[config.mk]
export PLATFORM = ihp-sg13g2
export DESIGN_NAME = i2c_bit_ctrl
export DESIGN_NICKNAME = d
export VERILOG_FILES = /design/src/rtl/i2c_bit_ctrl.sv
export SDC_FILE = /design/constraint.sdc
export NUM_CORES = 1
export LEC_CHECK = 0
export BUFFER_PORTS_ARGS = -buffer_cell sg13g2_buf_2
export CORE_UTILIZATION = 55
export CTS_BUF_LIST = sg13g2_buf_16
export DETAILED_ROUTE_END_ITERATION = 10
export PLACE_DENSITY = 0.91
export SETUP_SLACK_MARGIN = 0.05
export SLEW_MARGIN = 10
export SYNTH_ARGS = -nofsm -noshare
export SYNTH_HDL_FRONTEND = slang
export SYNTH_SLANG_ARGS = --single-unit
[constraint.sdc]
create_clock -name clk -period 2.85 [get_ports clk]
set_input_delay 0.285 -clock clk [delete_from_list [all_inputs] [get_ports clk]]
set_output_delay 0.285 -clock clk [all_outputs]
set_load 0.005 [all_outputs]
[src/rtl/i2c_bit_ctrl.sv]
// I2C bit-level sequencer: splits START/STOP/WRITE/READ into four prescaled
// phases driving the open-drain SCL/SDA enables, with stretching and arbitration.
module i2c_bit_ctrl #(
    parameter int PRESCALE_W = 16
) (
    input  logic                  clk,
    input  logic                  rst,
    input  logic                  ena,
    input  logic [PRESCALE_W-1:0] clk_cnt,
    input  logic [1:0]            cmd,
    input  logic                  cmd_valid,
    input  logic                  din,
    input  logic                  scl_i,
    input  logic                  sda_i,
    output logic                  cmd_ack,
    output logic                  dout,
    output logic                  busy,
    output logic                  arb_lost,
    output logic                  scl_oen,
    output logic                  sda_oen
);

    // Phases of each command are consecutive so "next phase" is state + 1.
    typedef enum logic [4:0] {
        IDLE,
        START_A, START_B, START_C, START_D,
        STOP_A,  STOP_B,  STOP_C,  STOP_D,
        WR_A,    WR_B,    WR_C,    WR_D,
        RD_A,    RD_B,    RD_C,    RD_D
    } state_t;

    localparam logic [1:0] CMD_START = 2'b00;
    localparam logic [1:0] CMD_STOP  = 2'b01;
    localparam logic [1:0] CMD_WRITE = 2'b10;

    state_t                state_q, state_d;
    logic [PRESCALE_W-1:0] cnt_q, cnt_d;
    logic                  din_q, din_d;
    logic                  scl_oen_q, scl_oen_d;
    logic                  sda_oen_q, sda_oen_d;
    logic                  cmd_ack_q, cmd_ack_d;
    logic                  arb_lost_q, arb_lost_d;
    logic                  busy_q, busy_d;
    logic                  dout_q, dout_d;

    logic                  accept;
    logic                  stretch;
    logic                  arb_hit;
    logic [1:0]            oen_next;
    state_t                state_next;

    function automatic state_t first_phase(input logic [1:0] c);
        case (c)
            CMD_START: first_phase = START_A;
            CMD_STOP:  first_phase = STOP_A;
            CMD_WRITE: first_phase = WR_A;
            default:   first_phase = RD_A;
        endcase
    endfunction

    function automatic logic is_last_phase(input state_t s);
        is_last_phase = (s == START_D) || (s == STOP_D) || (s == WR_D) || (s == RD_D);
    endfunction

    // Returns {scl_oen, sda_oen} applied when a phase is entered.
    function automatic logic [1:0] phase_oen(input state_t s, input logic d);
        case (s)
            START_A, START_B: phase_oen = 2'b11;
            START_C:          phase_oen = 2'b10;
            START_D:          phase_oen = 2'b00;
            STOP_A:           phase_oen = 2'b00;
            STOP_B, STOP_C:   phase_oen = 2'b10;
            STOP_D:           phase_oen = 2'b11;
            WR_A, WR_D:       phase_oen = {1'b0, d};
            WR_B, WR_C:       phase_oen = {1'b1, d};
            RD_A, RD_D:       phase_oen = 2'b01;
            RD_B, RD_C:       phase_oen = 2'b11;
            default:          phase_oen = 2'b11;
        endcase
    endfunction

    assign accept     = ena & cmd_valid & ~cmd_ack_q & (state_q == IDLE);
    // A released SCL that still reads low means a slave is stretching the clock.
    assign stretch    = scl_oen_q & ~scl_i;
    assign arb_hit    = ((state_q == WR_B) || (state_q == WR_C)) & din_q & ~sda_i;
    assign state_next = state_t'(state_q + 5'd1);
    assign oen_next   = phase_oen(state_next, din_q);

    always_comb begin
        state_d    = state_q;
        cnt_d      = cnt_q;
        din_d      = din_q;
        scl_oen_d  = scl_oen_q;
        sda_oen_d  = sda_oen_q;
        cmd_ack_d  = 1'b0;
        arb_lost_d = 1'b0;
        busy_d     = busy_q;
        dout_d     = dout_q;

        if (accept) begin
            state_d                = first_phase(cmd);
            din_d                  = din;
            cnt_d                  = clk_cnt;
            {scl_oen_d, sda_oen_d} = phase_oen(first_phase(cmd), din);
        end else if ((state_q != IDLE) && ena && !stretch) begin
            if (cnt_q != '0) begin
                cnt_d = cnt_q - PRESCALE_W'(1);
            end else begin
                if (state_q == RD_C) begin
                    dout_d = sda_i;
                end
                if (arb_hit) begin
                    state_d                = IDLE;
                    arb_lost_d             = 1'b1;
                    busy_d                 = 1'b0;
                    {scl_oen_d, sda_oen_d} = 2'b11;
                end else if (is_last_phase(state_q)) begin
                    state_d   = IDLE;
                    cmd_ack_d = 1'b1;
                    if (state_q == START_D) begin
                        busy_d = 1'b1;
                    end else if (state_q == STOP_D) begin
                        busy_d = 1'b0;
                    end
                end else begin
                    state_d                = state_next;
                    cnt_d                  = clk_cnt;
                    {scl_oen_d, sda_oen_d} = oen_next;
                end
            end
        end
    end

    always_ff @(posedge clk or posedge rst) begin
        if (rst) begin
            state_q    <= IDLE;
            cnt_q      <= '0;
            din_q      <= 1'b0;
            scl_oen_q  <= 1'b1;
            sda_oen_q  <= 1'b1;
            cmd_ack_q  <= 1'b0;
            arb_lost_q <= 1'b0;
            busy_q     <= 1'b0;
            dout_q     <= 1'b0;
        end else begin
            state_q    <= state_d;
            cnt_q      <= cnt_d;
            din_q      <= din_d;
            scl_oen_q  <= scl_oen_d;
            sda_oen_q  <= sda_oen_d;
            cmd_ack_q  <= cmd_ack_d;
            arb_lost_q <= arb_lost_d;
            busy_q     <= busy_d;
            dout_q     <= dout_d;
        end
    end

    assign cmd_ack  = cmd_ack_q;
    assign arb_lost = arb_lost_q;
    assign busy     = busy_q;
    assign dout     = dout_q;
    assign scl_oen  = scl_oen_q;
    assign sda_oen  = sda_oen_q;

endmodule
# ---- Yosys cells after proc, flatten, opt, wreduce, memory -nomap -nowiden
# Cells that the tools add are included.
dict set report word_totals {
  ff_bits 28
  elab_cells 123
  out_inout_bits 6
}
dict set report classes {
  n_reduce_logical 29
  n_addsub 2
  mux 37
  n_bitwise 11
  eq_ne 35
}
# cell count
set ops {}
lappend ops {{$mux 16} 5}
lappend ops {{$eq 5x4->1 const B} 15}
lappend ops {{$eq 5x3->1 const B} 9}
lappend ops {{$mux 5} 6}
lappend ops {{$mux 1} 23}
lappend ops {{$pmux 2 s5} 2}
lappend ops {{$reduce_bool 16->1} 1}
lappend ops {{$reduce_or 2->1} 8}
lappend ops {{$sub 16x1->16 const B} 1}
lappend ops {{$eq 5x5->1 const B} 3}
lappend ops {{$pmux 4 s3} 1}
lappend ops {{$eq 5x2->1 const B} 2}
lappend ops {{$and 1x1->1} 6}
lappend ops {{$ne 3x3->1 const B} 2}
lappend ops {{$reduce_and 3->1} 2}
lappend ops {{$reduce_or 3->1} 2}
lappend ops {{$add 5x1->5 const B} 1}
lappend ops {{$logic_not 5->1} 1}
lappend ops {{$not 1->1} 5}
lappend ops {{$reduce_and 5->1} 1}
lappend ops {{$reduce_bool 5->1} 1}
lappend ops {{$logic_or 1x1->1} 4}
lappend ops {{$reduce_and 4->1} 1}
lappend ops {{$reduce_bool 2->1} 2}
lappend ops {{9 further kinds} 10}

# ---- Depth between registers and ports, before layout
# Gate-level depths: netlist of run 1.
dict set report depth {
  depth_word 9
  ltp_mapped 9
}

# ---- Least setup slack after synthesis of run 1
# Ideal clock, no wire load.
dict set report synth_path {
  path_type {flip-flop to flip-flop}
  startpoint {reg cnt_q[0]}
  endpoint {reg dout_q (netlist: dout)}
  required_ns 2.728
  slack_ns 1.551
  path_stages_with_launch 7
  t_arrival_ns 1.177
  path_cell_list {dfrbpq_1 nor4_2 and4_1 nand3_1 buf_2 nor3_1 mux2_1}
}
dict set report synth_between {
  elab_chain_cells 3
}
# element line_no
set synth_rtl {}
lappend synth_rtl {{start, declared} 37} ;# logic [PRESCALE_W-1:0] cnt_q, cnt_d;
lappend synth_rtl {{start signal, assigned} 147} ;# cnt_q <= cnt_d;
lappend synth_rtl {{$reduce_bool 16->1} 106} ;# if (cnt_q != '0) begin
lappend synth_rtl {{$not 1->1 (no source line)} --}
lappend synth_rtl {{$reduce_and 4->1 (no source line)} --}
lappend synth_rtl {{end signal, assigned} 154} ;# dout_q <= dout_d;
lappend synth_rtl {{end, declared} 44} ;# logic dout_q, dout_d;
# Every way passes these cells.
# A chain may end at the register's enable or synchronous reset.

# ---- Final worst setup path of run 1
dict set report layout_path {
  startpoint {reg state_q[4]}
  endpoint {reg cnt_q[14]}
}
dict set report layout_between {
  elab_chain_cells 6
  elab_cells_between_ends 22
  cone_classes {eq/ne (8); mux (1); bitwise (3); reduce/logical (10)}
}
# element line_no
set layout_rtl {}
lappend layout_rtl {{start, declared} 36} ;# state_t state_q, state_d;
lappend layout_rtl {{start signal, assigned} 146} ;# state_q <= state_d;
lappend layout_rtl {{$eq 5x4->1, or another cell as far along} 85} ;# assign arb_hit = ((state_q == WR_B) || (state_q == WR_C)) & din_q & ~sda_i;
lappend layout_rtl {{$logic_or 1x1->1, on equally long branches} {85, 62}}
lappend layout_rtl {{$and 1x1->1 or $logic_or 1x1->1 (tied branches) (2 in series)} {85, 62}}
lappend layout_rtl {{$ne 3x2->1 (no source line) or $ne 3x3->1 (tied branches)} --}
lappend layout_rtl {{$reduce_and 3->1 (no source line)} --}
# Parallel ways exist; a longest one is shown, timed or not.

==> flow_metrics.env, run 1 <==
export IMPL_hold_violations=0
export IMPL_fmax_mhz=607.1
export IMPL_synth_mux_area_frac=0.02804
export IMPL_initial_core_util=0.5902
export IMPL_path_buf_inv=2
export IMPL_fill_cells=280
export IMPL_root_buffer="buf_16"
export IMPL_postCtsSetupBuffers=0
export IMPL_fin_tns_setup_ps=0
export IMPL_htree_levels=2
export IMPL_grt_pass1_vias=1696
export IMPL_status="finished, final reports clean"
export IMPL_period_minus_slack_ps=1647
export IMPL_die_x_um=111.7
export IMPL_grt_max_degree=9
export IMPL_finalSetupViolCount=0
export IMPL_syn_avg_cell_area_um2=14.64
export IMPL_synth_seq_cells=28
export IMPL_fin_nets=285
export IMPL_cts_resized=0
export IMPL_syn_instance_count=221
export IMPL_area_delta_synth_final_pct=12.39
export IMPL_wirelength_mm=5.979
export IMPL_drive_gt1_frac=0.1589
export IMPL_worst_pin_slew_ps=314.2
export IMPL_required_ps=2850
export IMPL_grt_pass1_wl_mm=10.07
export IMPL_place_congestion=0.4822
export IMPL_cts_buffer_depth=2
export IMPL_die_h_um=111.7
export IMPL_numCtsBuffers=5
export IMPL_io_buffers=30
export IMPL_fin_crit_sh=0.5780
export IMPL_seqPwrFrac=0.520
export IMPL_crit_arrival_ps=1650
export IMPL_layout_cells_most_common="o21ai_1"
export IMPL_slowest_stage="and4_1"
export IMPL_drt_iter0_markers=148
export IMPL_multiInputGateArea_um2=1584
export IMPL_ir_drop_mv=4.564
export IMPL_synth_xor_area_share=0
export IMPL_postLayoutSetupSlackWorst_ps=1203
export IMPL_seq_area_um2=1372
export IMPL_vias_per_cell=6.562
export IMPL_path_class="reg -> reg"
export IMPL_dp_hpwl_mm=4.677
export IMPL_diodes=0
export IMPL_relSlewSlack=0.8747
export IMPL_switchingPower_w=0.0004495
export IMPL_crit_top_cell="buf_1"
export IMPL_cp_top_family="simple AND/OR/NAND/NOR gates"
export IMPL_layout_common_cells="43 x o21ai_1, 30 x buf_2, 28 x dfrbpq_1"
export IMPL_syn_nets=246
export IMPL_netlist_area_um2=3235
export IMPL_clk_latency_ps=140
export IMPL_io_pins=31
export IMPL_coreArea_um2=5481
export IMPL_clockPowerShare=0.224
export IMPL_well_tap_count=0
export IMPL_crit_chain="nor3_2, and4_1, buf_1, nor2_1, a21oi_2, buf_1, o21ai_1, a221oi_1"
export IMPL_power_density_nw_per_um2=443.1
export IMPL_finClkSkew_ps=1.271
export IMPL_drt_pass1_iter_count=4
export IMPL_grt_ovfl_total=0
export IMPL_swShare=0.2790
export IMPL_ys_flop_type="dfrbpq_1"
export IMPL_drv_fanout=0
export IMPL_intPower_w=0.001161
export IMPL_num_rows=19
export IMPL_dp_slack_ps=1221
export IMPL_startpoint_type="flop"
export IMPL_holdBufCountCts=0
export IMPL_ant_nets=0
export IMPL_yosysSeqAreaShare=0.4240
export IMPL_slew_viol_final=0
export IMPL_synth_comb_area_leader="simple AND/OR/NAND/NOR gates"
export IMPL_wl_per_cell_um=23.17
export IMPL_maxCapViolations=0
export IMPL_p_leak_nw=135.6
export IMPL_total_power_w=0.001611
export IMPL_clock_sinks=28
export IMPL_cp_max_fo=8
export IMPL_vias=1693
export IMPL_clk_pin_slew_ps=20
export IMPL_yosys_warnings=1
export IMPL_grt_total_usage=0.07145
export IMPL_comb_power_share=0.256
export IMPL_rsz0062_at_grt="false"
export IMPL_cts_tree="built"
export IMPL_synth_compound_area_frac=0.2243
export IMPL_synth_cell_types=32
export IMPL_max_stage_delay_ps=260
export IMPL_worstHoldPathType="reg -> reg"
export IMPL_antenna_found_initial=0
export IMPL_crit_path_end_kind="flop"
export IMPL_die_area_um2=12480
export IMPL_drc=0
export IMPL_yosys_area_share_simple=0.2373
==> layer usage <==
| metal | vias up | routed length (um) | track usage |
|---|---|---|---|
| Metal4 | 0 | 323 | 0.003083 |
| Metal5 | - | 0 | 0 |
| Metal3 | 65 | 2539 | 0.1068 |
| Metal2 | 758 | 3116 | 0.1861 |
| Metal1 | 870 | - | - |
==> metrics by stage <==
stage                     hold slack, ps    util  cell area [um2]  instances
final                              293.4  0.6634             3636        258
after global routing               314.2  0.6634             3636        258
after CTS                          292.0  0.6634             3636        258
after detailed placement           285.9  0.6220             3409        253
after global placement             288.6  0.6220             3409        253
after floorplan                    268.8       -             3235        221
==> worst paths after layout <==
| check | cells past startpoint | to | from | slack [ps] |
|---|---|---|---|---|
| max | 8 | cnt_q[14] | state_q[4] | 1200 |
| min | 2 | cnt_q[15] | cnt_q[15] | 290 |
| max reg2reg | 8 | cnt_q[14] | state_q[4] | 1200 |
| min reg2reg | 2 | cnt_q[15] | cnt_q[15] | 290 |
| max in group asynchronous | 4 | state_q[4] | rst | 1780 |
| min in group asynchronous | 2 | din_q | rst | 480 |
==> worst register-to-register path, stage by stage, from the launching register on <==
cell and delay (ps):
dfrbpq_1 240, nor3_2 200, and4_1 260, buf_1 170, nor2_1 90, a21oi_2 160, buf_1 200, o21ai_1 70
a221oi_1 120
==> registers in the layout, indices dropped and copies added (netlist names) <==
register  flops
din_q         1
scl_oen       1
cmd_ack       1
busy          1
sda_oen       1
dout          1
state_q       5
cnt_q        16
arb_lost      1
==> synth_stat cells, types with 4 or more instances <==
library cell,n,area [um2]
nand3_1,10,90.72
nand2_1,16,116.1
a21o_1,4,50.80
nand4_1,4,43.55
mux2_1,5,90.72
nor2_1,20,145.2
a22oi_1,5,54.24
o21ai_1,43,390.1
a21oi_1,19,172.4
nor3_1,7,63.50
dfrbpq_1,28,1372
nand2b_1,5,45.36
nor2b_1,4,36.29
and2_1,9,81.65
inv_1,16,87.09
==> logic make-up after synthesis <==
group | Yosys count
and+or+nand+nor | 86
AOI/OAI and AO/OA | 75
DFF | 28
buffers and inverters | 27
muxes | 5
==> area by class of cell <==
class                      instances  area share
multi-input combinational        166      0.4356
sequential                        28      0.3772
timing repair buffer              43      0.1008
clock buffer                       5     0.06238
inverter                          16     0.02395
==> power by group through the flow <==
stage          sequential (W)  combinational, W  clock (W)
2_1_floorplan        0.000808          0.000353          0
6_report             0.000837          0.000413   0.000361
3_3_place_gp         0.000832          0.000392          0
3_5_place_dp         0.000839          0.000403          0
4_1_cts              0.000835          0.000408   0.000368
5_1_grt              0.000855          0.000465   0.000382
Note: power is estimated with default switching activity, not from simulation.
==> run 2: changes to the inputs <==
- ABC_AREA: unset -> 1
- PLACE_DENSITY: 0.91 -> 0.9
- clock period: 2.85 -> 1.7 ns (I/O delays scaled with it)
==> run 2 against run 1 <==
Compared with the run above:
- the run now ends with setup timing unresolved
- flip-flop and latch count stayed put
- synthesized cell count grew 24%
- via count up 37%
- clock skew increased by 2.3 ps
- die area increased by 6.8%
- maximum frequency fell by 19%
==> flow_metrics.env, run 2 <==
export IMPL_synth_common_cells="70 x nand2_1, 33 x inv_1, 33 x nand2_2, 28 x dfrbpq_1, 23 x nand3_1"
export IMPL_num_rows=20
export IMPL_area_delta_synth_final_pct=32.26
export IMPL_drt_pass1_iter_count=4
export IMPL_initial_core_util=0.5874
export IMPL_slowest_stage="dfrbpq_2"
export IMPL_synth_top_cells_by_area="dfrbpq_1 39%, nand2_1 14%, nand2_2 10%"
export IMPL_wl_per_cell_um=26.43
export IMPL_crit_arrival_ps=2050
export IMPL_syn_avg_cell_area_um2=12.99
export IMPL_die_x_um=115.5
export IMPL_drc=0
export IMPL_relSlewSlack=0.8881
export IMPL_layout_cells_most_common="nand2_2"
export IMPL_path_buf_inv=4
export IMPL_grt_ovfl_total=0
export IMPL_die_area_um2=13330
export IMPL_fill_cells=221
export IMPL_netlist_area_um2=3560
export IMPL_grt_total_usage=0.09165
export IMPL_drive_gt1_frac=0.3297
export IMPL_top_layer_used="Metal5"
export IMPL_synth_top_area_share=0.3853
export IMPL_cp_max_fo=4
export IMPL_numCtsBuffers=5
export IMPL_place_congestion=0.4709
export IMPL_top_regs="cnt_q x16, state_q x5"
export IMPL_clk_pin_slew_ps=20
export IMPL_io_buffers=30
export IMPL_fin_nets=391
export IMPL_period_minus_slack_ps=2033
export IMPL_syn_instance_count=274
export IMPL_finClkSkew_ps=3.587
export IMPL_die_h_um=115.5
export IMPL_total_power_w=0.003776
export IMPL_htree_levels=2
export IMPL_root_buffer="buf_16"
export IMPL_cp_top_family="simple AND/OR/NAND/NOR gates"
export IMPL_well_tap_count=0
export IMPL_fin_tns_setup_ps=-7396
export IMPL_grt_pass1_vias=2109
export IMPL_clock_sinks=28
export IMPL_dr_wl_metal3_mm=3.728
export IMPL_largest_register_ffs=16
export IMPL_grt_pass1_wl_mm=13.77
export IMPL_finalSetupViolCount=27
export IMPL_crit_chain="nor2_2, nand4_1, buf_2, nor3_2, nand3_1, nor3_2, nand3_1, buf_4, nor3_2, nand3_1, buf_1, nand2_2, nor2b_2, buf_1, nand2_1, nand2_2"
export IMPL_vias=2318
export IMPL_path_class="reg -> reg"
export IMPL_fin_crit_sh=1.196
export IMPL_seq_area_um2=1377
export IMPL_yosys_warnings=1
export IMPL_antenna_found_initial=0
export IMPL_synth_most_common_cell="nand2_1"
export IMPL_yosys_area_top_type="dfrbpq_1"
export IMPL_io_pins=31
export IMPL_syn_nets=299
export IMPL_power_density_nw_per_um2=802.0
export IMPL_crit_path_end_kind="flop"
export IMPL_drt_iter0_markers=226
export IMPL_synth_cell_types=26
export IMPL_cts_buffer_depth=2
export IMPL_wl_metal2_mm=4.561
export IMPL_wl_metal4_mm=1.392
export IMPL_violations="setup timing"
export IMPL_worstHoldPathType="in -> reg"
export IMPL_hold_violations=0
export IMPL_regMostFlops="cnt_q"
export IMPL_diodes=0
export IMPL_maxCapViolations=0
export IMPL_slew_viol_final=0
export IMPL_dp_hpwl_mm=5.228
export IMPL_wirelength_mm=9.700
export IMPL_startpoint_type="flop"
export IMPL_fmax_mhz=491.8
export IMPL_status="complete, but fails checks"
export IMPL_worst_pin_slew_ps=280.6
export IMPL_coreArea_um2=6060
export IMPL_cts_tree="built"
export IMPL_synth_seq_cells=28
export IMPL_ant_nets=0
export IMPL_layout_common_cells="56 x nand2_2, 47 x nand2_1, 45 x buf_1"
export IMPL_required_ps=1720
export IMPL_ir_drop_mv=6.011
export IMPL_max_stage_delay_ps=180
export IMPL_drv_fanout=0
export IMPL_yosysSeqAreaShare=0.3853
export IMPL_vias_per_cell=6.316
export IMPL_p_leak_nw=131.8
export IMPL_clk_latency_ps=140
export IMPL_ys_flop_type="dfrbpq_1"
export IMPL_postLayoutSetupSlackWorst_ps=-333.5
export IMPL_multiInputGateArea_um2=1945
export IMPL_grt_max_degree=9
export IMPL_holdBufCountCts=0
export IMPL_rsz0062_at_grt="true"
-- run 2: changes by cell type after synthesis, sizes merged, moves of 5 or more --
cell and delta:
nand2 +86, o21ai -30, inv +17, a21oi -14, nand3 +13, and2 -9, xnor2 +9, a21o -5
mux2 -5
-- run 2: kinds of logic after synthesis --
kind of cell | share of synthesized area
xor+xnor | 0.04078
flops | 0.3853
simple gates | 0.4205
compound gates | 0.06164
buf+inv | 0.09175
-- run 2: report_power, final --
group	switching, W	total [W]	internal, W
clock network	0.000197	0.000631	0.000434
logic	0.00101	0.00177	0.000756
registers	0.000144	0.00137	0.00123
-- run 2: final timing paths --
| path | from | to | slack [ps] | cells past startpoint |
|---|---|---|---|---|
| worst min register to register | cnt_q[8] | cnt_q[8] | 290 | 2 |
| min in group asynchronous | rst | cnt_q[13] | 360 | 2 |
| worst max-delay path | cnt_q[0] | cnt_q[13] | -330 | 16 |
| worst max register to register | cnt_q[0] | cnt_q[13] | -330 | 16 |
| worst min-delay path | sda_i | dout | 240 | 3 |
| max in group asynchronous | rst | scl_oen | 890 | 4 |
-- run 2: timing repair --
action / in CTS / in global routing
hold endpoints to repair: 0 / 0
pin swaps: 8 / 20
endpoints found under the setup margin: 21 / 27
gates resized for setup: 20 / 25
setup buffers: 28 / 15
-- run 2: worst reg2reg max path, stage delays in order (launching register included) --
cell and delay, ps:
dfrbpq_2 180, nor2_2 70, nand4_1 130, buf_2 110, nor3_2 120, nand3_1 170, nor3_2 110, nand3_1 120
buf_4 120, nor3_2 150, nand3_1 170, buf_1 120, nand2_2 40, nor2b_2 90, buf_1 100, nand2_1 60
nand2_2 60
-- run 2: cell type report --
class | instances | area share
multi-input combinational | 204 | 0.4131
clock buffer | 5 | 0.04817
clock inverter | 3 | 0.003468
timing repair buffer | 94 | 0.2042
inverter | 33 | 0.03854
sequential | 28 | 0.2925
-- run 2: layer usage --
layer | GRT usage | vias up
Metal1 | - | 1071
Metal2 | 0.2574 | 1062
Metal3 | 0.1192 | 183
Metal4 | 0.009804 | 2
Metal5 | 0 | -
-- run 2: metrics by stage --
step                      utilization  instance area (um2)  hold slack, ps  setup slack, ps  cells
after floorplan                     -                 3578           265.7           -180.7    274
after global placement         0.6470                 3921           276.2            51.97    322
after detailed placement       0.6470                 3921           282.6           -45.88    322
after CTS                      0.7401                 4485           214.4            1.281    357
after global routing           0.7769                 4708           242.1           -438.6    367
final                          0.7769                 4708           241.5           -333.5    367
==> run 3: changes to the inputs <==
- CTS_BUF_LIST: sg13g2_buf_16 -> sg13g2_buf_2 sg13g2_buf_4 sg13g2_buf_8
==> run 3 against run 2 <==
Compared with the run above:
- the flow still finishes with violations (setup timing)
- maximum frequency grew 11%
- utilization shrank 5.6 points
- worst hold slack lost 90 ps
- non-clock buffer count shrank 9
- critical path depth shrank 3
- sequential power is essentially flat
- global-route usage shrank 1.0 points
- clock power shrank 54%
- clock skew grew 0.99 ps
- wire length shrank 19%
- via count shrank 8.9%
- critical path type unchanged
- critical endpoint is now cnt_q[0]
- largest cell class unchanged
- largest power group unchanged
==> flow_metrics.env, run 3 (same netlist as run 2, synthesis figures left out) <==
export IMPL_worstHoldPathType="in -> reg"
export IMPL_dp_slack_ps=-45.88
export IMPL_diodes=0
export IMPL_fin_crit_sh=1.078
export IMPL_reg2regPathDepth=13
export IMPL_reg2reg_from="cnt_q[2]"
export IMPL_layout_common_cells="58 x nand2_1, 45 x nand2_2, 41 x buf_1"
export IMPL_max_stage_delay_ps=200
export IMPL_rsz0062_at_grt="true"
export IMPL_crit_chain="inv_1, nand4_1, nor3_2, nand3_1, nor3_2, nand3_1, buf_4, nor3_2, nand3_1, nand3_1, buf_8, nand2_2, nand2_1"
export IMPL_finalSetupViolCount=26
export IMPL_power_density_nw_per_um2=729.6
export IMPL_clock_sinks=28
export IMPL_num_rows=20
export IMPL_clk_pin_slew_ps=50
export IMPL_drive_gt1_frac=0.3017
export IMPL_ant_nets=0
export IMPL_cts_buffer_depth=2
export IMPL_slowest_stage="dfrbpq_1"
export IMPL_vias=2112
export IMPL_clk_latency_ps=200
export IMPL_switchingPower_w=0.001163
export IMPL_drt_pass1_iter_count=4
export IMPL_post_route_util=0.7207
export IMPL_worst_pin_slew_ps=237.2
export IMPL_grt_total_usage=0.08149
export IMPL_crit_path_end_kind="flop"
export IMPL_antenna_found_initial=0
export IMPL_relSlewSlack=0.9054
export IMPL_min_to="dout"
export IMPL_numCtsBuffers=5
export IMPL_crit_top_cell="nand3_1"
export IMPL_wl_per_cell_um=22.01
export IMPL_drt_iter0_markers=171
export IMPL_maxCapViolations=0
export IMPL_initial_core_util=0.5874
export IMPL_hold_violations=0
export IMPL_io_pins=31
export IMPL_well_tap_count=0
export IMPL_cts_tree="built"
export IMPL_fmax_mhz=545.7
export IMPL_htree_levels=2
export IMPL_startpoint_type="flop"
export IMPL_holdBufCountCts=0
export IMPL_root_buffer="buf_4"
export IMPL_reg2reg_slack_ps=-130
export IMPL_comb_power_share=0.483
export IMPL_wirelength_mm=7.879
export IMPL_path_buf_inv=3
export IMPL_drc=0
export IMPL_r2r_end="cnt_q[0]"
export IMPL_coreArea_um2=6060
export IMPL_status="complete, but fails checks"
export IMPL_io_buffers=30
export IMPL_hp_start="sda_i"
export IMPL_grt_ovfl_total=0
export IMPL_die_h_um=115.5
export IMPL_violations="setup timing"
export IMPL_slew_viol_final=0
export IMPL_path_class="reg -> reg"
export IMPL_regMostFlops="cnt_q"
export IMPL_swShare=0.3649
export IMPL_required_ps=1780
export IMPL_intPower_w=0.002023
export IMPL_grt_max_degree=9
export IMPL_crit_arrival_ps=1920
export IMPL_grt_pass1_wl_mm=12.46
export IMPL_fill_cells=270
export IMPL_top_regs="cnt_q x16, state_q x5"
export IMPL_vias_per_cell=5.899
export IMPL_cp_max_fo=8
export IMPL_fin_nets=382
export IMPL_postLayoutSetupSlackWorst_ps=-132.5
export IMPL_clockPowerShare=0.091
export IMPL_layout_cells_most_common="nand2_1"
export IMPL_place_congestion=0.4709
export IMPL_die_area_um2=13330
export IMPL_drv_fanout=0
export IMPL_finClkSkew_ps=4.582
export IMPL_dp_hpwl_mm=5.228
export IMPL_die_x_um=115.5
export IMPL_p_leak_nw=137.9
export IMPL_seqPwrFrac=0.426
export IMPL_cp_top_family="simple AND/OR/NAND/NOR gates"
export IMPL_ir_drop_mv=9.152
export IMPL_largest_register_ffs=16
export IMPL_grt_pass1_vias=2022
export IMPL_whs_path_depth=3
export IMPL_area_delta_synth_final_pct=22.68
export IMPL_period_minus_slack_ps=1833
==> run 3: cell count changes in the layout (fill, tap and decap cells not counted), sizes merged <==
cell,change
buf,-6
inv,-3
==> run 3: what timing repair did <==
item,4_1_cts,5_1_grt
endpoints found under the setup margin,21,27
pin swaps,14,13
setup buffers,24,7
resized for setup,18,9
==> run 3: worst max path at each step <==
stage                         from         to  slack [ps]  cells past startpoint
final                     cnt_q[2]   cnt_q[0]        -130                     13
after global routing      cnt_q[2]   cnt_q[0]        -300                     13
after CTS                 cnt_q[0]    sda_oen           6                     13
after detailed placement  cnt_q[1]   cnt_q[8]         -50                     14
after global placement    cnt_q[0]  cnt_q[13]          50                     14
after floorplan           cnt_q[0]   cnt_q[9]        -180                     13
==> run 3: layout make-up <==
class | count | area (um2) | share of cell area
clock buffers | 8 | 99.79 | 0.02285
inverters | 33 | 181.4 | 0.04155
multi-input cells | 204 | 1905 | 0.4362
flip-flops and latches | 28 | 1377 | 0.3153
repair buffers | 85 | 803.8 | 0.1840
==> run 3: worst reg2reg max path, delay by kind of cell (launching register included) <==
kind,cells,stage delay [ps]
AND/OR/NAND/NOR,10,1240
flip-flops,1,200
buffers and inverters,3,280
==> run 3: metal layers <==
layer / global-route usage / up-vias / part of all wire / wire length, um
Metal1: - / 1056 / - / -
Metal3: 0.1134 / 123 / 0.39 / 3074
Metal4: 0.001751 / 0 / 0.089 / 702
Metal2: 0.2258 / 933 / 0.52 / 4103
Metal5: 0 / - / 0 / 0
==> run 3: through the flow <==
| stage | setup TNS [ps] | std cells | power (W) | area, um2 | hold slack (ps) |
|---|---|---|---|---|---|
| floorplan | -3534 | 274 | 0.002364 | 3578 | 265.7 |
| global placement | 0 | 322 | 0.002556 | 3921 | 276.2 |
| detailed placement | -215.2 | 322 | 0.002612 | 3921 | 282.6 |
| CTS | 0 | 353 | 0.003025 | 4266 | 144.8 |
| global route | -6474 | 358 | 0.003388 | 4367 | 137.9 |
| finish | -2597 | 358 | 0.003186 | 4367 | 151.4 |
==> run 3: power groups by stage <==
| stage | sequential, W | clock (W) | combinational (W) |
|---|---|---|---|
| finish | 0.00136 | 0.000289 | 0.00154 |
| global route | 0.00137 | 0.000318 | 0.00170 |
| CTS | 0.00134 | 0.000292 | 0.00139 |
| detailed placement | 0.00136 | 0 | 0.00125 |
| global placement | 0.00135 | 0 | 0.00121 |
| floorplan | 0.00133 | 0 | 0.00104 |
